This run uses the IHP SG13G2 PDK with a modified .lib file. The gates' delay, capacitance and power values were changed, so the results differ from those of the original IHP SG13G2. The other PDK files (.lef, .gds, wire RC) are unchanged.

==> config.mk <==
export PLATFORM = ihp-sg13g2
export DESIGN_NAME = dcache_dm_flat
export DESIGN_NICKNAME = d
export VERILOG_FILES = /design/src/rtl/dcache_pkg.sv /design/src/rtl/dcache_if.sv /design/src/rtl/dcache_array.sv /design/src/rtl/dcache_dm.sv /design/src/flat_wrapper.sv
export SDC_FILE = /design/constraint.sdc
export NUM_CORES = 2
export LEC_CHECK = 0
export BUFFER_PORTS_ARGS = -buffer_cell sg13g2_buf_4
export CORE_MARGIN = 24
export CORE_UTILIZATION = 35
export CTS_CLUSTER_SIZE = 7
export DETAILED_ROUTE_END_ITERATION = 7
export GPL_ROUTABILITY_DRIVEN = 0
export LIB_FILES = /design/modified/sg13g2_stdcell_typ_1p20V_25C.lib
export PLACE_DENSITY = 0.48
export SLEW_MARGIN = 20
export SYNTH_ARGS = -nofsm -noshare
export SYNTH_HDL_FRONTEND = slang
export SYNTH_SLANG_ARGS = --single-unit
==> constraint.sdc <==
create_clock -name clock -period 9.45 [get_ports clock]
set_input_delay 0.4725 -clock clock [delete_from_list [all_inputs] [get_ports clock]]
set_output_delay 0.4725 -clock clock [all_outputs]
set_load 0.01 [all_outputs]
==> src/rtl/dcache_pkg.sv <==
// Shared definitions for the direct-mapped data cache: FSM state encoding,
// memory-direction constants and address-field width helpers.
package dcache_pkg;

    localparam logic [1:0] IDLE   = 2'd0;
    localparam logic [1:0] REFILL = 2'd1;
    localparam logic [1:0] WRITE  = 2'd2;
    localparam logic [1:0] WDONE  = 2'd3;

    localparam logic MEM_READ  = 1'b0;
    localparam logic MEM_WRITE = 1'b1;

    function automatic int word_bits(input int line_words);
        return $clog2(line_words);
    endfunction

    function automatic int index_bits(input int lines);
        return $clog2(lines);
    endfunction

    function automatic int tag_bits(input int addr_w, input int lines, input int line_words);
        return addr_w - 2 - $clog2(lines) - $clog2(line_words);
    endfunction

    // Selector width that never collapses to zero bits (LINE_WORDS may be 1).
    function automatic int sel_bits(input int n);
        return (n > 1) ? $clog2(n) : 1;
    endfunction

endpackage

==> src/rtl/dcache_if.sv <==
// CPU data port and memory port of the cache, bundled for connection.
interface dcache_if #(
    parameter int ADDR_W = 32
);
    logic              cpu_read;
    logic              cpu_write;
    logic [ADDR_W-1:0] cpu_addr;
    logic [31:0]       cpu_wdata;
    logic [31:0]       cpu_rdata;
    logic              stall;
    logic              mem_req;
    logic              mem_we;
    logic [ADDR_W-1:0] mem_addr;
    logic [31:0]       mem_wdata;
    logic [31:0]       mem_rdata;
    logic              mem_ack;

    modport slave (
        input  cpu_read, cpu_write, cpu_addr, cpu_wdata, mem_rdata, mem_ack,
        output cpu_rdata, stall, mem_req, mem_we, mem_addr, mem_wdata
    );

    modport master (
        output cpu_read, cpu_write, cpu_addr, cpu_wdata, mem_rdata, mem_ack,
        input  cpu_rdata, stall, mem_req, mem_we, mem_addr, mem_wdata
    );
endinterface

==> src/rtl/dcache_array.sv <==
// Valid/tag/data storage: combinational read of one word plus its line's
// tag and valid; synchronous word, tag and valid writes; bulk valid clear.
module dcache_array
    import dcache_pkg::*;
#(
    parameter int LINES      = 16,
    parameter int LINE_WORDS = 4,
    parameter int TAG_W      = 24,
    localparam int IDX_W     = index_bits(LINES),
    localparam int WSEL_W    = sel_bits(LINE_WORDS)
) (
    input  logic              clock,
    input  logic              clear_all_i,
    input  logic [IDX_W-1:0]  rd_index_i,
    input  logic [WSEL_W-1:0] rd_word_i,
    output logic [TAG_W-1:0]  rd_tag_o,
    output logic              rd_valid_o,
    output logic [31:0]       rd_data_o,
    input  logic [IDX_W-1:0]  wr_index_i,
    input  logic [WSEL_W-1:0] wr_word_i,
    input  logic [31:0]       wr_data_i,
    input  logic              data_we_i,
    input  logic [TAG_W-1:0]  wr_tag_i,
    input  logic              tag_we_i,
    input  logic              inv_i
);

    logic [LINES-1:0] valid_q;
    logic [TAG_W-1:0] tag_q  [LINES];
    logic [31:0]      data_q [LINES][LINE_WORDS];

    assign rd_tag_o   = tag_q[rd_index_i];
    assign rd_valid_o = valid_q[rd_index_i];
    assign rd_data_o  = data_q[rd_index_i][rd_word_i];

    always_ff @(posedge clock) begin
        if (clear_all_i) begin
            valid_q <= '0;
        end else if (tag_we_i) begin
            valid_q[wr_index_i] <= 1'b1;
        end else if (inv_i) begin
            valid_q[wr_index_i] <= 1'b0;
        end
    end

    // NOTE: tag and data storage is never reset; a clear valid bit is what keeps stale contents unused.
    always_ff @(posedge clock) begin
        if (tag_we_i) tag_q[wr_index_i] <= wr_tag_i;
        if (data_we_i) data_q[wr_index_i][wr_word_i] <= wr_data_i;
    end

endmodule

==> src/rtl/dcache_dm.sv <==
// Direct-mapped, blocking, write-through / no-write-allocate data cache.
// Define DCACHE_STATS_EN to add the hit_count / miss_count statistics outputs.
module dcache_dm
    import dcache_pkg::*;
#(
    parameter int LINES      = 16,
    parameter int LINE_WORDS = 4,
    parameter int ADDR_W     = 32
) (
    input  logic        clock,
    input  logic        reset,
    dcache_if.slave     bus
`ifdef DCACHE_STATS_EN
    ,
    output logic [31:0] hit_count,
    output logic [31:0] miss_count
`endif
);

    localparam int WORD_W = word_bits(LINE_WORDS);
    localparam int IDX_W  = index_bits(LINES);
    localparam int TAG_W  = tag_bits(ADDR_W, LINES, LINE_WORDS);
    localparam int WSEL_W = sel_bits(LINE_WORDS);

    function automatic logic [IDX_W-1:0] idx_of(input logic [ADDR_W-1:0] a);
        return IDX_W'((a >> (2 + WORD_W)) & ADDR_W'(LINES - 1));
    endfunction

    function automatic logic [WSEL_W-1:0] word_of(input logic [ADDR_W-1:0] a);
        return WSEL_W'((a >> 2) & ADDR_W'(LINE_WORDS - 1));
    endfunction

    function automatic logic [TAG_W-1:0] tag_of(input logic [ADDR_W-1:0] a);
        return TAG_W'(a >> (2 + WORD_W + IDX_W));
    endfunction

    logic [1:0]        state_q, state_d;
    logic [WSEL_W-1:0] cnt_q, cnt_d;
    logic [ADDR_W-1:0] addr_q, addr_d;
    logic [31:0]       wdata_q, wdata_d;

    logic [ADDR_W-1:0] sel_addr;
    logic [TAG_W-1:0]  rd_tag;
    logic              rd_valid;
    logic [31:0]       rd_data;
    logic              hit;
    logic              data_we, tag_we, inv;

    // The WRITE state probes the array with its latched address to decide whether to update.
    assign sel_addr = (state_q == WRITE) ? addr_q : bus.cpu_addr;
    assign hit      = rd_valid && (rd_tag == tag_of(sel_addr));

    dcache_array #(
        .LINES      (LINES),
        .LINE_WORDS (LINE_WORDS),
        .TAG_W      (TAG_W)
    ) u_array (
        .clock       (clock),
        .clear_all_i (!reset),
        .rd_index_i  (idx_of(sel_addr)),
        .rd_word_i   (word_of(sel_addr)),
        .rd_tag_o    (rd_tag),
        .rd_valid_o  (rd_valid),
        .rd_data_o   (rd_data),
        .wr_index_i  ((state_q == IDLE) ? idx_of(bus.cpu_addr) : idx_of(addr_q)),
        .wr_word_i   ((state_q == REFILL) ? cnt_q : word_of(addr_q)),
        .wr_data_i   ((state_q == REFILL) ? bus.mem_rdata : wdata_q),
        .data_we_i   (data_we),
        .wr_tag_i    (tag_of(addr_q)),
        .tag_we_i    (tag_we),
        .inv_i       (inv)
    );

    // NOTE: every signal written here gets a default first, so no path can infer a latch.
    always_comb begin
        state_d       = state_q;
        cnt_d         = cnt_q;
        addr_d        = addr_q;
        wdata_d       = wdata_q;
        data_we       = 1'b0;
        tag_we        = 1'b0;
        inv           = 1'b0;
        bus.stall     = 1'b0;
        bus.cpu_rdata = '0;
        case (state_q)
            IDLE: begin
                if (bus.cpu_write) begin
                    bus.stall = 1'b1;
                    addr_d    = bus.cpu_addr & ~ADDR_W'(3);
                    wdata_d   = bus.cpu_wdata;
                    state_d   = WRITE;
                end else if (bus.cpu_read) begin
                    if (hit) begin
                        bus.cpu_rdata = rd_data;
                    end else begin
                        bus.stall = 1'b1;
                        inv       = 1'b1;
                        addr_d    = bus.cpu_addr & ~ADDR_W'(LINE_WORDS * 4 - 1);
                        cnt_d     = '0;
                        state_d   = REFILL;
                    end
                end
            end
            REFILL: begin
                bus.stall = 1'b1;
                if (bus.mem_ack) begin
                    data_we = 1'b1;
                    cnt_d   = cnt_q + 1'b1;
                    if (cnt_q == WSEL_W'(LINE_WORDS - 1)) begin
                        tag_we  = 1'b1;
                        cnt_d   = '0;
                        state_d = IDLE;
                    end
                end
            end
            WRITE: begin
                bus.stall = 1'b1;
                if (bus.mem_ack) begin
                    data_we = hit;
                    state_d = WDONE;
                end
            end
            default: state_d = IDLE;
        endcase
    end

    // NOTE: sequential state uses non-blocking assignments so every register samples pre-edge values.
    always_ff @(posedge clock) begin
        if (!reset) begin
            state_q <= IDLE;
            cnt_q   <= '0;
            addr_q  <= '0;
            wdata_q <= '0;
        end else begin
            state_q <= state_d;
            cnt_q   <= cnt_d;
            addr_q  <= addr_d;
            wdata_q <= wdata_d;
        end
    end

    assign bus.mem_req   = (state_q == REFILL) || (state_q == WRITE);
    assign bus.mem_we    = (state_q == WRITE) ? MEM_WRITE : MEM_READ;
    assign bus.mem_addr  = addr_q | (ADDR_W'(cnt_q) << 2);
    assign bus.mem_wdata = wdata_q;

`ifdef DCACHE_STATS_EN
    logic [31:0] hit_q, miss_q;
    logic        rd_idle;

    assign rd_idle = (state_q == IDLE) && bus.cpu_read && !bus.cpu_write;

    always_ff @(posedge clock) begin
        if (!reset) begin
            hit_q  <= '0;
            miss_q <= '0;
        end else begin
            if (rd_idle && hit)  hit_q  <= hit_q + 32'd1;
            if (rd_idle && !hit) miss_q <= miss_q + 32'd1;
        end
    end

    assign hit_count  = hit_q;
    assign miss_count = miss_q;
`endif

endmodule

==> src/flat_wrapper.sv <==
// flat-port wrapper written by rule: the top's interface ports become plain ports
module dcache_dm_flat import dcache_pkg::*;
#(
    parameter int LINES      = 16,
    parameter int LINE_WORDS = 4,
    parameter int ADDR_W     = 32
)
  (clock, reset, bus_cpu_read, bus_cpu_write, bus_cpu_addr, bus_cpu_wdata, bus_mem_rdata, bus_mem_ack, bus_cpu_rdata, bus_stall, bus_mem_req, bus_mem_we, bus_mem_addr, bus_mem_wdata);
  dcache_if #(.ADDR_W(ADDR_W)) bus_i ();
  input  logic clock;
  input  logic reset;
  input wire logic [$bits(bus_i.cpu_read)-1:0] bus_cpu_read;
  input wire logic [$bits(bus_i.cpu_write)-1:0] bus_cpu_write;
  input wire logic [$bits(bus_i.cpu_addr)-1:0] bus_cpu_addr;
  input wire logic [$bits(bus_i.cpu_wdata)-1:0] bus_cpu_wdata;
  input wire logic [$bits(bus_i.mem_rdata)-1:0] bus_mem_rdata;
  input wire logic [$bits(bus_i.mem_ack)-1:0] bus_mem_ack;
  output wire logic [$bits(bus_i.cpu_rdata)-1:0] bus_cpu_rdata;
  output wire logic [$bits(bus_i.stall)-1:0] bus_stall;
  output wire logic [$bits(bus_i.mem_req)-1:0] bus_mem_req;
  output wire logic [$bits(bus_i.mem_we)-1:0] bus_mem_we;
  output wire logic [$bits(bus_i.mem_addr)-1:0] bus_mem_addr;
  output wire logic [$bits(bus_i.mem_wdata)-1:0] bus_mem_wdata;
  assign bus_i.cpu_read = bus_cpu_read;
  assign bus_i.cpu_write = bus_cpu_write;
  assign bus_i.cpu_addr = bus_cpu_addr;
  assign bus_i.cpu_wdata = bus_cpu_wdata;
  assign bus_i.mem_rdata = bus_mem_rdata;
  assign bus_i.mem_ack = bus_mem_ack;
  assign bus_cpu_rdata = bus_i.cpu_rdata;
  assign bus_stall = bus_i.stall;
  assign bus_mem_req = bus_i.mem_req;
  assign bus_mem_we = bus_i.mem_we;
  assign bus_mem_addr = bus_i.mem_addr;
  assign bus_mem_wdata = bus_i.mem_wdata;
  dcache_dm #(.LINES(LINES), .LINE_WORDS(LINE_WORDS), .ADDR_W(ADDR_W)) u_core (.clock(clock), .reset(reset), .bus(bus_i));
endmodule
==> ihp-sg13g2_excerpts/config.mk <==
# Excerpt of ihp-sg13g2/config.mk
# A value set with ?= is a default, which the design's own settings replace.
export DONT_USE_CELLS += \
sg13g2_lgcp_1 \
sg13g2_sighold \
sg13g2_slgcp_1 \
sg13g2_dfrbp_2
export CORE_MARGIN ?= 17.5
export PLACE_DENSITY ?= 0.65
export MIN_ROUTING_LAYER    ?= Metal2
export MAX_ROUTING_LAYER    ?= Metal5
==> ihp-sg13g2_excerpts/tech.lef <==
# Excerpt of ihp-sg13g2/lef/sg13g2_tech.lef
LAYER Metal1
  TYPE ROUTING ;
  DIRECTION HORIZONTAL ;
  PITCH 0.42 ;
  WIDTH 0.16 ;
END Metal1
LAYER Metal2
  TYPE ROUTING ;
  DIRECTION VERTICAL ;
  PITCH 0.48 ;
  WIDTH 0.20 ;
END Metal2
LAYER Metal3
  TYPE ROUTING ;
  DIRECTION HORIZONTAL ;
  PITCH 0.42 ;
  WIDTH 0.20 ;
END Metal3
LAYER Metal4
  TYPE ROUTING ;
  DIRECTION VERTICAL ;
  PITCH 0.48 ;
  WIDTH 0.20 ;
END Metal4
LAYER Metal5
  TYPE ROUTING ;
  DIRECTION HORIZONTAL ;
  PITCH 0.42 ;
  WIDTH 0.20 ;
END Metal5
# Excerpt of ihp-sg13g2/lef/sg13g2_stdcell.lef
SITE CoreSite
  CLASS CORE ;
  SIZE 0.48 BY 3.78 ;
END CoreSite
==> ihp-sg13g2_excerpts/setRC.tcl <==
# Excerpt of ihp-sg13g2/setRC.tcl
# kohm/um and pF/um, for estimates until the routed wires are extracted.
set_layer_rc -layer Metal2 -resistance 2.53519E-03 -capacitance 1.69121E-04
set_layer_rc -layer Metal3 -resistance 1.54329E-03 -capacitance 1.82832E-04
set_layer_rc -layer Metal4 -resistance 6.31424E-04 -capacitance 1.66454E-04
set_layer_rc -layer Metal5 -resistance 6.84051E-04 -capacitance 8.57431E-05
set_wire_rc -signal -resistance 2.07259E-03 -capacitance 1.73072E-04
set_wire_rc -clock -resistance 2.48603E-03 -capacitance 1.44812E-04
==> ihp-sg13g2_excerpts/modified/cells.lib <==
/* modified .lib (not the original values) */
/* An excerpt, not the whole library; the values are the modified ones that the flow read. Cells:
   for some kinds of gate, the type with the most instances after synthesis. It also covers part of
   the worst setup path after layout. Some of that path's arcs have their delay table, with only the
   index points near the path's slews and loads. Of an arc's conditions, only those that set its
   delay on the path are kept. Further tables are examples, with their first few index points only.
   Everything else is left out. */
/* /design/modified/sg13g2_stdcell_typ_1p20V_25C.lib (modified) */
library (sg13g2_stdcell_typ_1p20V_25C) {
  delay_model : table_lookup;
  capacitive_load_unit (1,pf);
  leakage_power_unit : "1pW";
  time_unit : "1ns";
  voltage_unit : "1V";
  input_threshold_pct_fall : 50;
  input_threshold_pct_rise : 50;
  nom_voltage : 1.2;
  output_threshold_pct_fall : 50;
  output_threshold_pct_rise : 50;
  slew_lower_threshold_pct_fall : 20;
  slew_lower_threshold_pct_rise : 20;
  slew_upper_threshold_pct_fall : 80;
  slew_upper_threshold_pct_rise : 80;
  power_lut_template (POWER_7x7ds1) {
    variable_1 : input_transition_time;
    variable_2 : total_output_net_capacitance;
  }
  lu_table_template (TIMING_DELAY_7x7ds1) {
    variable_1 : input_net_transition;
    variable_2 : total_output_net_capacitance;
  }
  power_lut_template (passive_POWER_7x1ds1) {
    variable_1 : input_transition_time;
  }
  cell (sg13g2_a21oi_1) {
    area : 9.072;
    cell_leakage_power : 91.5816;
    pin (Y) {
      direction : "output";
      function : "!((A1*A2)+B1)";
    }
    pin (A1) {
      direction : "input";
      capacitance : 0.0037674;
    }
    pin (A2) {
      direction : "input";
      capacitance : 0.00381186;
    }
    pin (B1) {
      direction : "input";
      capacitance : 0.00359786;
    }
  }
  cell (sg13g2_a22oi_1) {
    area : 10.8486;
    pin (Y) {
      direction : "output";
      function : "!((A1*A2)+(B1*B2))";
      timing () {
        related_pin : "A2";
        timing_sense : negative_unate;
        timing_type : combinational;
        when : "(A1 * B1)";
        cell_rise (TIMING_DELAY_7x7ds1) {
          index_1 ("0.0966, 0.174");
          index_2 ("0.039, 0.0648, 0.108");
          values ( \
            "0.360213, 0.529507, 0.813363", \
            "0.393301, 0.562854, 0.846103" \
          );
        }
      }
    }
    pin (A1) {
      direction : "input";
      capacitance : 0.00387951;
    }
    pin (A2) {
      direction : "input";
      capacitance : 0.00386961;
    }
    pin (B1) {
      direction : "input";
      capacitance : 0.00379734;
    }
    pin (B2) {
      direction : "input";
      capacitance : 0.00376924;
    }
  }
  cell (sg13g2_and2_1) {
    area : 9.072;
    cell_leakage_power : 125.225;
    pin (X) {
      direction : "output";
      function : "(A*B)";
      timing () {
        related_pin : "A";
        timing_sense : positive_unate;
        timing_type : combinational;
        cell_rise (TIMING_DELAY_7x7ds1) {
          index_1 ("0.0186, 0.0966");
          index_2 ("0.001, 0.0234, 0.039");
          values ( \
            "0.125302, 0.255305, 0.337904", \
            "0.186141, 0.317983, 0.400438" \
          );
        }
      }
    }
    pin (A) {
      direction : "input";
      capacitance : 0.00302565;
    }
    pin (B) {
      direction : "input";
      capacitance : 0.00301798;
    }
  }
  cell (sg13g2_buf_1) {
    area : 7.2576;
    cell_leakage_power : 88.2536;
    pin (X) {
      direction : "output";
      function : "A";
      timing () {
        related_pin : "A";
        timing_sense : positive_unate;
        timing_type : combinational;
        cell_fall (TIMING_DELAY_7x7ds1) {
          index_1 ("0.174, 0.3294");
          index_2 ("0.001, 0.0234, 0.039");
          values ( \
            "0.17289, 0.268081, 0.325576", \
            "0.217669, 0.319126, 0.376465" \
          );
        }
      }
      internal_power () {
        related_pin : "A";
        rise_power (POWER_7x7ds1) {
          index_1 ("0.0186, 0.0966, 0.174");
          index_2 ("0.001, 0.0234, 0.039");
          values ( \
            "0.00971451, 0.0104115, 0.0103936", \
            "0.00925318, 0.00982449, 0.00995505", \
            "0.00931777, 0.00973687, 0.00975152" \
          );
        }
      }
    }
    pin (A) {
      direction : "input";
      capacitance : 0.00276134;
    }
  }
  cell (sg13g2_dfrbpq_1) {
    area : 48.9888;
    cell_leakage_power : 280.784;
    pin (Q) {
      direction : "output";
      function : "IQ";
      timing () {
        related_pin : "CLK";
        timing_sense : non_unate;
        timing_type : rising_edge;
        cell_rise (TIMING_DELAY_7x7ds1) {
          index_1 ("0.0186, 0.0966");
          index_2 ("0.001, 0.0234, 0.039");
          values ( \
            "0.276672, 0.392154, 0.468823", \
            "0.343173, 0.459673, 0.536547" \
          );
        }
      }
    }
    pin (CLK) {
      direction : "input";
      capacitance : 0.00268659;
      internal_power () {
        rise_power (passive_POWER_7x1ds1) {
          index_1 ("0.0186, 0.0966");
          values ( \
            "0.0124829, 0.0120464" \
          );
        }
      }
    }
    pin (D) {
      direction : "input";
      capacitance : 0.00137703;
    }
    pin (RESET_B) {
      direction : "input";
      capacitance : 0.00493406;
    }
    ff (IQ,IQN) {
      clear : "RESET_B'";
      clocked_on : "CLK";
      next_state : "D";
    }
  }
  cell (sg13g2_inv_1) {
    area : 5.4432;
    cell_leakage_power : 34.6518;
    pin (Y) {
      direction : "output";
      function : "!(A)";
      timing () {
        related_pin : "A";
        timing_sense : negative_unate;
        timing_type : combinational;
        cell_rise (TIMING_DELAY_7x7ds1) {
          index_1 ("0.0186, 0.0966, 0.174");
          index_2 ("0.001, 0.0234");
          values ( \
            "0.0298188, 0.123101", \
            "0.0577584, 0.1847", \
            "0.071716, 0.233493" \
          );
        }
      }
    }
    pin (A) {
      direction : "input";
      capacitance : 0.0030395;
    }
  }
  cell (sg13g2_mux2_1) {
    area : 18.144;
    cell_leakage_power : 152.73;
    pin (X) {
      direction : "output";
      function : "(!S*A0)+(S*A1)";
      timing () {
        related_pin : "S";
        timing_sense : negative_unate;
        timing_type : combinational;
        when : "(A0 * !A1)";
        cell_rise (TIMING_DELAY_7x7ds1) {
          index_1 ("0.174, 0.3294");
          index_2 ("0.039, 0.0648, 0.108");
          values ( \
            "0.463318, 0.580932, 0.777235", \
            "0.511732, 0.629445, 0.82566" \
          );
        }
      }
      internal_power () {
        related_pin : "S";
        rise_power (POWER_7x7ds1) {
          index_1 ("0.0186, 0.0966, 0.174");
          index_2 ("0.001, 0.0234");
          values ( \
            "0.010166, 0.0105923", \
            "0.0100637, 0.0104683", \
            "0.0100287, 0.0103541" \
          );
        }
      }
    }
    pin (A0) {
      direction : "input";
      capacitance : 0.00347569;
    }
    pin (A1) {
      direction : "input";
      capacitance : 0.00360576;
    }
    pin (S) {
      direction : "input";
      capacitance : 0.00631289;
    }
  }
  cell (sg13g2_nand2_1) {
    area : 7.2576;
    cell_leakage_power : 67.4338;
    pin (Y) {
      direction : "output";
      function : "!(A*B)";
    }
    pin (A) {
      direction : "input";
      capacitance : 0.00386715;
    }
    pin (B) {
      direction : "input";
      capacitance : 0.00399068;
    }
  }
  cell (sg13g2_nand2b_2) {
    area : 14.5152;
    pin (Y) {
      direction : "output";
      function : "!(!A_N*B)";
      timing () {
        related_pin : "B";
        timing_sense : negative_unate;
        timing_type : combinational;
        cell_fall (TIMING_DELAY_7x7ds1) {
          index_1 ("0.174, 0.3294, 0.6408");
          index_2 ("0.001, 0.0468, 0.078");
          values ( \
            "0.0951846, 0.325883, 0.438986", \
            "0.120262, 0.415069, 0.547037", \
            "0.156545, 0.548268, 0.715879" \
          );
        }
      }
    }
    pin (A_N) {
      direction : "input";
      capacitance : 0.00294757;
    }
    pin (B) {
      direction : "input";
      capacitance : 0.00752498;
    }
  }
  cell (sg13g2_nor2_1) {
    area : 7.2576;
    cell_leakage_power : 81.265;
    pin (Y) {
      direction : "output";
      function : "!(A+B)";
    }
    pin (A) {
      direction : "input";
      capacitance : 0.00416573;
    }
    pin (B) {
      direction : "input";
      capacitance : 0.00399911;
    }
  }
  cell (sg13g2_nor4_1) {
    area : 10.8864;
    pin (Y) {
      direction : "output";
      function : "!(A+B+C+D)";
      timing () {
        related_pin : "B";
        timing_sense : negative_unate;
        timing_type : combinational;
        cell_fall (TIMING_DELAY_7x7ds1) {
          index_1 ("0.0186, 0.0966, 0.174, 0.3294");
          index_2 ("0.001, 0.0234");
          values ( \
            "0.0362546, 0.0999881", \
            "0.0754352, 0.156925", \
            "0.0988777, 0.201269", \
            "0.13102, 0.269057" \
          );
        }
      }
    }
    pin (A) {
      direction : "input";
      capacitance : 0.00409185;
    }
    pin (B) {
      direction : "input";
      capacitance : 0.00411411;
    }
    pin (C) {
      direction : "input";
      capacitance : 0.00407209;
    }
    pin (D) {
      direction : "input";
      capacitance : 0.00388065;
    }
  }
  cell (sg13g2_o21ai_1) {
    area : 9.072;
    cell_leakage_power : 120.308;
    pin (Y) {
      direction : "output";
      function : "!((A1+A2)*B1)";
      timing () {
        related_pin : "A2";
        timing_sense : negative_unate;
        timing_type : combinational;
        cell_rise (TIMING_DELAY_7x7ds1) {
          index_1 ("0.174, 0.3294");
          index_2 ("0.0648, 0.108, 0.18");
          values ( \
            "0.898803, 1.36481, 2.14038", \
            "1.01424, 1.47999, 2.25604" \
          );
        }
      }
    }
    pin (A1) {
      direction : "input";
      capacitance : 0.00354013;
    }
    pin (A2) {
      direction : "input";
      capacitance : 0.00350763;
    }
    pin (B1) {
      direction : "input";
      capacitance : 0.00337011;
    }
  }
  cell (sg13g2_or2_1) {
    area : 9.072;
    cell_leakage_power : 132.129;
    pin (X) {
      direction : "output";
      function : "(A+B)";
      timing () {
        related_pin : "A";
        timing_sense : positive_unate;
        timing_type : combinational;
        cell_rise (TIMING_DELAY_7x7ds1) {
          index_1 ("0.0186, 0.0966");
          index_2 ("0.001, 0.0234, 0.039");
          values ( \
            "0.0670764, 0.145586, 0.197271", \
            "0.111301, 0.190433, 0.242182" \
          );
        }
      }
    }
    pin (A) {
      direction : "input";
      capacitance : 0.00328344;
    }
    pin (B) {
      direction : "input";
      capacitance : 0.00305517;
    }
  }
  cell (sg13g2_tiehi) {
    area : 7.2576;
    cell_leakage_power : 39.4849;
    pin (L_HI) {
      direction : "output";
      function : "1";
    }
  }
  cell (sg13g2_xnor2_1) {
    area : 14.5152;
    cell_leakage_power : 134.389;
    pin (Y) {
      direction : "output";
      function : "!(A^B)";
      timing () {
        related_pin : "B";
        timing_sense : positive_unate;
        timing_type : combinational;
        when : "A";
        cell_rise (TIMING_DELAY_7x7ds1) {
          index_1 ("0.0186, 0.0966, 0.174");
          index_2 ("0.001, 0.0234");
          values ( \
            "0.100746, 0.199646", \
            "0.14849, 0.24962", \
            "0.180085, 0.282538" \
          );
        }
      }
    }
    pin (A) {
      direction : "input";
      capacitance : 0.00573423;
    }
    pin (B) {
      direction : "input";
      capacitance : 0.00519008;
    }
  }
}
# results with the modified .lib
==> Yosys cells after proc, flatten, opt, wreduce, memory -nomap -nowiden <==
Memory sizes are Yosys's and may differ from the RTL's.
Cells that the tools add are included.
{ "word_totals": {"register_bits": 84, "ram_bits": 2432, "inputBits": 101, "output_inout_bits": 99, "word_cells": 98, "memories": 2} }
{ "mem_list": {"columns": ["memory", "words", "width", "read_ports", "rd_clocked_by_memory_dff", "wr", "line", "rtl"], "rows": [
  ["u_core.u_array.data_q", 16, 128, 1, 0, 1, "dcache_array.sv:30", "logic [31:0] data_q [LINES][LINE_WORDS];"],
  ["u_core.u_array.tag_q", 16, 24, 1, 0, 1, "dcache_array.sv:29", "logic [TAG_W-1:0] tag_q [LINES];"]
]} }
{ "classes": {"n_addsub": 1, "magnitude_cmp": 6, "n_eq_ne": 13, "mux": 52, "n_bitwise": 6, "reduce_logical": 13} }
{ "op_table": {"columns": ["operator", "count"], "rows": [
  ["$mux 32", 12],
  ["$mux 128", 1],
  ["$bmux 32 s2", 1],
  ["$demux 32 s2", 1],
  ["$mux 16", 2],
  ["$or 32x4->32", 1],
  ["$eq 24x24->1", 1],
  ["$mux 2", 12],
  ["$and 16x16->16", 1],
  ["$mux 1", 16],
  ["$not 16->16", 1],
  ["$or 16x16->16", 1],
  ["$ne 2x2->1 const B", 7],
  ["$lt 4x5->1 const B", 2],
  ["$reduce_and 5->1", 2],
  ["$ge 3x3->1 const B", 2],
  ["$ne 3x3->1 const B", 2],
  ["$not 2->3", 2],
  ["$pmux 2 s3", 1],
  ["$reduce_bool 2->1", 3],
  ["$bmux 1 s4", 1],
  ["$demux 1 s4", 1],
  ["$eq 2x2->1 const B", 2],
  ["$ge 4x1->1 const B", 1],
  ["12 further kinds", 15]
]} }

==> Depth between registers and ports, before layout <==
{ "depth": {"depth_word": 11, "mapped_depth": 22, "ltp_nobuf": 12} }

==> By module <==
From an unflattened synthesis, not the netlist that was laid out.
{ "unflattened": {"cells_unflattened": 7488, "area_unflattened_um2": 220047.2} }
{ "modules_own_cells": {"columns": ["module", "instances", "cells_each", "area_per_inst_um2", "seq_area_each_um2"], "rows": [
  ["dcache_array", 1, 6947, 212064.1, 119924.6],
  ["dcache_dm", 1, 541, 7983.1, 3233.3]
]} }

==> Worst setup path before layout <==
OpenSTA, ideal clock, no wires.
{ "synth_timing": {"kind": "register to register", "from": "reg u_core.state_q[1]", "to": "mem u_core.u_array.data_q[10][12] (netlist bit)", "setup_time_ns": 0.220, "arrival_ns": 4.555, "required_ns": 9.230, "slack_ns": 4.675, "stages_incl_launch_ff": 22, "n_path_buf": 10, "period_less_slack_ns": 4.775, "path_cell_list": "dfrbpq_1 > buf_16 > nand2b_2 > buf_8 > mux2_2 > buf_16 > buf_16 > buf_16 > mux4_1 > mux2_1 > a22oi_1 > nand4_1 > nor4_2 > nand4_1 > buf_4 > nor4_2 > buf_8 > buf_16 > o21ai_1 > buf_8 > buf_16 > mux2_1"} }
{ "synth_between": {"elab_chain_len": 9, "word_cells_on_any_way": 22, "cone_classes": "order compare: 2; eq/ne: 3; mux: 12; bitwise: 1; reduce/logical: 3; memory: 1"} }
{ "synth_lines": {"columns": ["element", "line", "rtl"], "rows": [
  ["start: declaration", "dcache_dm.sv:37", "logic [1:0] state_q, state_d;"],
  ["start signal: assignment", "dcache_dm.sv:135", "state_q <= state_d;"],
  ["$eq 2x2->1", "dcache_dm.sv:50, dcache_dm.sv:85", null],
  ["$mux 32", "dcache_dm.sv:50", "assign sel_addr = (state_q == WRITE) ? addr_q : bus.cpu_addr;"],
  ["$mem_v2 16x24 or $bmux 1 s4 (tied branches)", null, null],
  ["$eq 24x24->1 or $mux 1 (tied branches)", "dcache_dm.sv:51, dcache_array.sv:33", null],
  ["$logic_and 1x1->1", "dcache_dm.sv:51", "assign hit = rd_valid && (rd_tag == tag_of(sel_addr));"],
  ["$mux 1", "dcache_dm.sv:118", "if (bus.mem_ack) begin"],
  ["$pmux 1 s2", "dcache_dm.sv:85", "case (state_q)"],
  ["$mux 1", "dcache_array.sv:49", "if (data_we_i) data_q[wr_index_i][wr_word_i] <= wr_data_i;"],
  ["$mux 128 (not written as such)", "dcache_array.sv:49", null],
  ["end: declaration", "dcache_array.sv:30", null]
]} }
Several ways; a longest one is shown, not always the timed one. The select of a mux whose other input is x is not followed.

==> Final worst setup path <==
{ "layout_timing": {"from": "reg u_core.state_q[1]", "to": "mem u_core.u_array.data_q[0][78] (netlist bit)"} }
The elaborated chain is that of the path after synthesis.

==> Cells and area after synthesis, for the excerpt's cell types <==
{ "synth_cell_usage": {"columns": ["cell_type", "count", "area_um2"], "rows": [
  ["mux2_1", 2592, 47029.2],
  ["dfrbpq_1", 2514, 123157.8],
  ["buf_1", 485, 3519.9],
  ["nand2_1", 138, 1001.5],
  ["o21ai_1", 115, 1043.3],
  ["and2_1", 78, 707.6],
  ["a21oi_1", 76, 689.5],
  ["inv_1", 68, 370.1],
  ["nor2_1", 55, 399.2],
  ["a22oi_1", 26, 282.1],
  ["xnor2_1", 15, 217.7],
  ["or2_1", 14, 127.0],
  ["nor4_1", 8, 87.1],
  ["nand2b_2", 1, 14.5],
  ["tiehi", 1, 7.3],
  ["other types (25)", 1435, 41747.5],
  ["all cells", 7621, 220401.4]
]} }

==> Worst setup path after layout, arc by arc <==
With extracted wires. A load is pins plus wire; the timer also models wire resistance, so a delay can differ from the table's value at that load.
{ "layout_launch": {"kind": "register to register", "launch_clk_at_ns": 0.9618} }
{ "layout_path_arcs": {"columns": ["cell_type", "pins", "edges", "wire_delay_in_ns", "in_slew_ns", "load_cap_pF", "cell_delay_ns"], "rows": [
  ["dfrbpq_1", "CLK->Q", "rise->rise", 0.0000, 0.0424, 0.0298, 0.4442],
  ["nand2b_2", "B->Y", "rise->fall", 0.0004, 0.2240, 0.0420, 0.3278],
  ["mux2_1", "S->X", "fall->rise", 0.0006, 0.2817, 0.0891, 0.7237],
  ["buf_2", "A->X", "rise->rise", 0.0031, 0.6002, 0.1423, 0.6718],
  ["buf_1", "A->X", "rise->rise", 0.0024, 0.4844, 0.0386, 0.4385],
  ["buf_1", "A->X", "rise->rise", 0.0016, 0.2694, 0.0645, 0.4985],
  ["mux4_1", "S1->X", "rise->fall", 0.0025, 0.4378, 0.0052, 0.3656],
  ["nand2b_1", "A_N->Y", "fall->fall", 0.0000, 0.0864, 0.0042, 0.1652],
  ["nand3_1", "C->Y", "fall->rise", 0.0000, 0.1547, 0.0123, 0.1911],
  ["xnor2_1", "B->Y", "rise->rise", 0.0003, 0.1730, 0.0062, 0.2034],
  ["nor4_1", "B->Y", "rise->fall", 0.0000, 0.1586, 0.0132, 0.1477],
  ["a22oi_1", "A2->Y", "fall->rise", 0.0003, 0.1081, 0.0808, 0.6355],
  ["nor4_2", "C->Y", "rise->fall", 0.0063, 0.7850, 0.0293, 0.2984],
  ["buf_1", "A->X", "fall->fall", 0.0005, 0.2277, 0.0326, 0.3193],
  ["o21ai_1", "A2->Y", "fall->rise", 0.0002, 0.1770, 0.1298, 1.5990],
  ["buf_4", "A->X", "rise->rise", 0.0029, 1.9950, 0.0758, 0.8525],
  ["buf_4", "A->X", "rise->rise", 0.0041, 0.2397, 0.0990, 0.4004],
  ["mux2_1", "S->X", "rise->fall", 0.0065, 0.1852, 0.0060, 0.3444]
]} }
{ "layout_path_end": {"arrival_ns": 9.6205, "required_ns": 10.1832, "slack_ns": 0.5627} }

# results with the modified .lib
==> impl_metrics.yaml <==
global_routing:
  use_metal3: 0.162
  grt_pass1_wl_mm: 722
  grt_usage: 0.0925
  antenna_found_initial: 15
  globalRoute.busiestLayer: "Metal2"
  grtUsagemetal4: 0.00146
  grt_pass1_vias: 76093
  grt_max_degree: 17
  grt-ovfl-total: 0
  use_metal2: 0.210
run_status:
  violations: "max-fanout violations"
  outcome: "complete, but fails checks"
synth:
  ys_top_cells_by_area: "dfrbpq_1 56%, mux2_1 21%, mux4_1 13%, buf_16 2.7%, buf_1 1.6%"
  synthCells: 7621
  synth.distinct_cells: 40
  synth_seq_area_share: 0.559
  synth_top_flop_cell: "dfrbpq_1"
  yosysTopAreaCell: "dfrbpq_1"
  netlist_area_um2: 220000
  synth_common_cells: "2592 x mux2_1, 2514 x dfrbpq_1, 729 x mux4_1, 485 x buf_1"
  netlist.area_leader.share: 0.559
  avgSynthCellArea_um2: 28.9
  synth_seq_cells: 2514
  synth_most_common_cell: "mux2_1"
  ys_warn_count: 1
power:
  p_per_area_nw_per_um2: 133
  p_leak_nw: 16800
  fin_total_pwr_mw: 34.5
  worst_ir_drop_vdd_mv: 7.78
routing:
  wl_metal3_mm: 249
  drc: 0
  vias: 68449
  drtIter0Drc: 2607
  vias_per_cell: 6.16
  wire_per_inst_um: 47.1
  ant_nets: 0
  dr.pass1.iters: 4
  metal4_length_mm: 5.45
  drt-metal2-wl_mm: 268
  wl_mm: 523
sta:
  rsz0062_at_grt: "no"
  clock_skew_ns: 0.0418
  period_share: 0.940
  drv_fanout: 5
  setup_viol: 0
  max-slew-margin-rel: 0.204
  fin_ws_ns: 0.563
  fmax_mhz: 113
  finalHoldViolCount: 0
  drv_slew: 0
  fin_hold_ws_ns: 0.286
  finalSetupTns_ns: 0
  fin_crit_ns: 8.89
  worst_slew_pin_slew_ns: 1.99
clocking:
  cts-root-buf: "buf_16"
  clock-sinks: 2514
  clk_latency_ns: 0.97
  cts_tree: "built"
  path_clk_slew_ns: 0.04
  cts_max_level: 6
  clockBufferDepth: 4
  cts_buffers: 429
placement:
  post-place-ws_ns: 0.223
  placed_cells: 10571
  io_buffer_count: 195
  place_area_um2: 236000
  dpl.hpwl_mm: 391
critical_path:
  r2r_setup_slack_ns: 0.56
  r2r_cells: 17
  cp_max_fo: 8
  required_ns: 10.18
  rr_endpoint: "u_core.u_array.data_q[0][78]"
  r2r_start: "u_core.state_q[1]"
  critPathKind: "reg -> reg"
  setup.worst_path.start_class: "register"
  end_kind: "register"
  critPathArrivalTime_ns: 9.62
finish:
  synthToLayoutAreaGrowth_pct: 17.1
  stdcell_count: 11105
  fin_area_um2: 258000
  utilization: 0.412
  nets: 11178
  final_layout_size_suffix_gt1_frac: 0.0795
  fillers: 35826
floorplanning:
  die_w_um: 842
  tap_cells: 0
  core-area_um2: 627000
  initial_utilization: 0.352
  die_h_um: 842
  rows: 209
  io_pins: 200
  dieArea_um2: 708000
run:
  cap_violations: 0
worst_hold_path:
  hold_path.class: "in -> reg"
  hp-start: "bus_mem_rdata[16]"
  min_to: "u_core.u_array.data_q[10][80]"
  whs_path_depth: 3
-- layout make-up --
cell class | instances | area (um^2) | area share
repair buffers | 1430 | 13400 | 0.0520
tie cells | 2516 | 18300 | 0.0707
flip-flops and latches | 2514 | 123000 | 0.477
diodes | 4 | 21.8 | 0.0000844
clock buffers | 454 | 20600 | 0.0796
clock inverters | 1 | 10.9 | 0.0000422
multi-input cells | 4116 | 82300 | 0.319
inverters | 70 | 388 | 0.00150
-- sequential cells by signal (all words and copies together), names as in the netlist --
| name | flops |
|---|---|
| u_core.u_array.tag_q | 384 |
| u_core.state_q | 2 |
| u_core.bus.mem_wdata | 32 |
| u_core.addr_q | 30 |
| u_core.u_array.data_q | 2048 |
| u_core.cnt_q | 2 |
| u_core.u_array.valid_q | 16 |
-- logic make-up (layout without fill, tap and decap cells) --
logic type / after synthesis / after routing / share of synthesized area
xor gates and xnor gates: 24 / 24 / 0.00158
buffers and inverters: 989 / 1955 / 0.0678
muxes: 3322 / 3322 / 0.339
other: 2 / 2520 / 0.0000659
DFF: 2514 / 2514 / 0.559
AOI/OAI and AO/OA: 257 / 257 / 0.0117
and+or+nand+nor: 513 / 513 / 0.0205
-- critical path, stage by stage (launching register included) --
cell and delay (ns):
dfrbpq_1 0.44, nand2b_2 0.33, mux2_1 0.72, buf_2 0.67, buf_1 0.44, buf_1 0.50, mux4_1 0.37, nand2b_1 0.17
nand3_1 0.19, xnor2_1 0.20, nor4_1 0.15, a22oi_1 0.64, nor4_2 0.30, buf_1 0.32, o21ai_1 1.60, buf_4 0.85
buf_4 0.40, mux2_1 0.34
-- where the power goes --
part	internal [mW]	switching, mW
clock	11.7	3.76
sequential	16.5	0.0790
combinational	1.33	1.06
total	29.5	4.90
-- cells in the final DEF (no fill, tap or decap), drive strengths merged, types with 34 or more instances in the layout --
cell,count
a21oi,76
a221oi,34
and2,78
buf,1815
dfrbpq,2514
dlygate4sd3,69
inv,71
mux2,2593
mux4,729
nand2,138
nand3,62
nor2,69
nor2b,51
o21ai,115
tiehi,2514
-- timing repair --
| item | CTS | global route |
|---|---|---|
| hold buffers | 69 | 0 |
| pin swaps | 1 | 2 |
| setup buffers | 1 | 4 |
| endpoints found under the hold margin | 65 | 0 |
| cloned | 0 | 0 |
| endpoints found under the setup margin | 17 | 25 |
| resized for setup | 7 | 11 |
-- per-layer routing --
metal | vias up | share of wire
Metal5 | - | 0.0012
Metal4 | 10 | 0.010
Metal3 | 561 | 0.48
Metal2 | 32653 | 0.51
Metal1 | 35225 | -
-- how the worst max path moves through the flow --
| stage | startpoint | endpoint | slack, ns | depth (start not counted) |
|---|---|---|---|---|
| 2_1_floorplan | u_core.state_q[1] | u_core.u_array.data_q[10][12] | 4.67 | 21 |
| 3_3_place_gp | u_core.state_q[0] | u_core.u_array.data_q[8][77] | 0.12 | 18 |
| 3_5_place_dp | u_core.state_q[0] | u_core.u_array.data_q[12][79] | 0.22 | 19 |
| 4_1_cts | u_core.state_q[1] | bus_cpu_rdata[21] | 0.006 | 12 |
| 5_1_grt | u_core.state_q[0] | bus_cpu_rdata[28] | 0.01 | 17 |
| 6_report | u_core.state_q[1] | u_core.u_array.data_q[0][78] | 0.56 | 17 |
No activity file was read; power rests on OpenSTA's default activity.
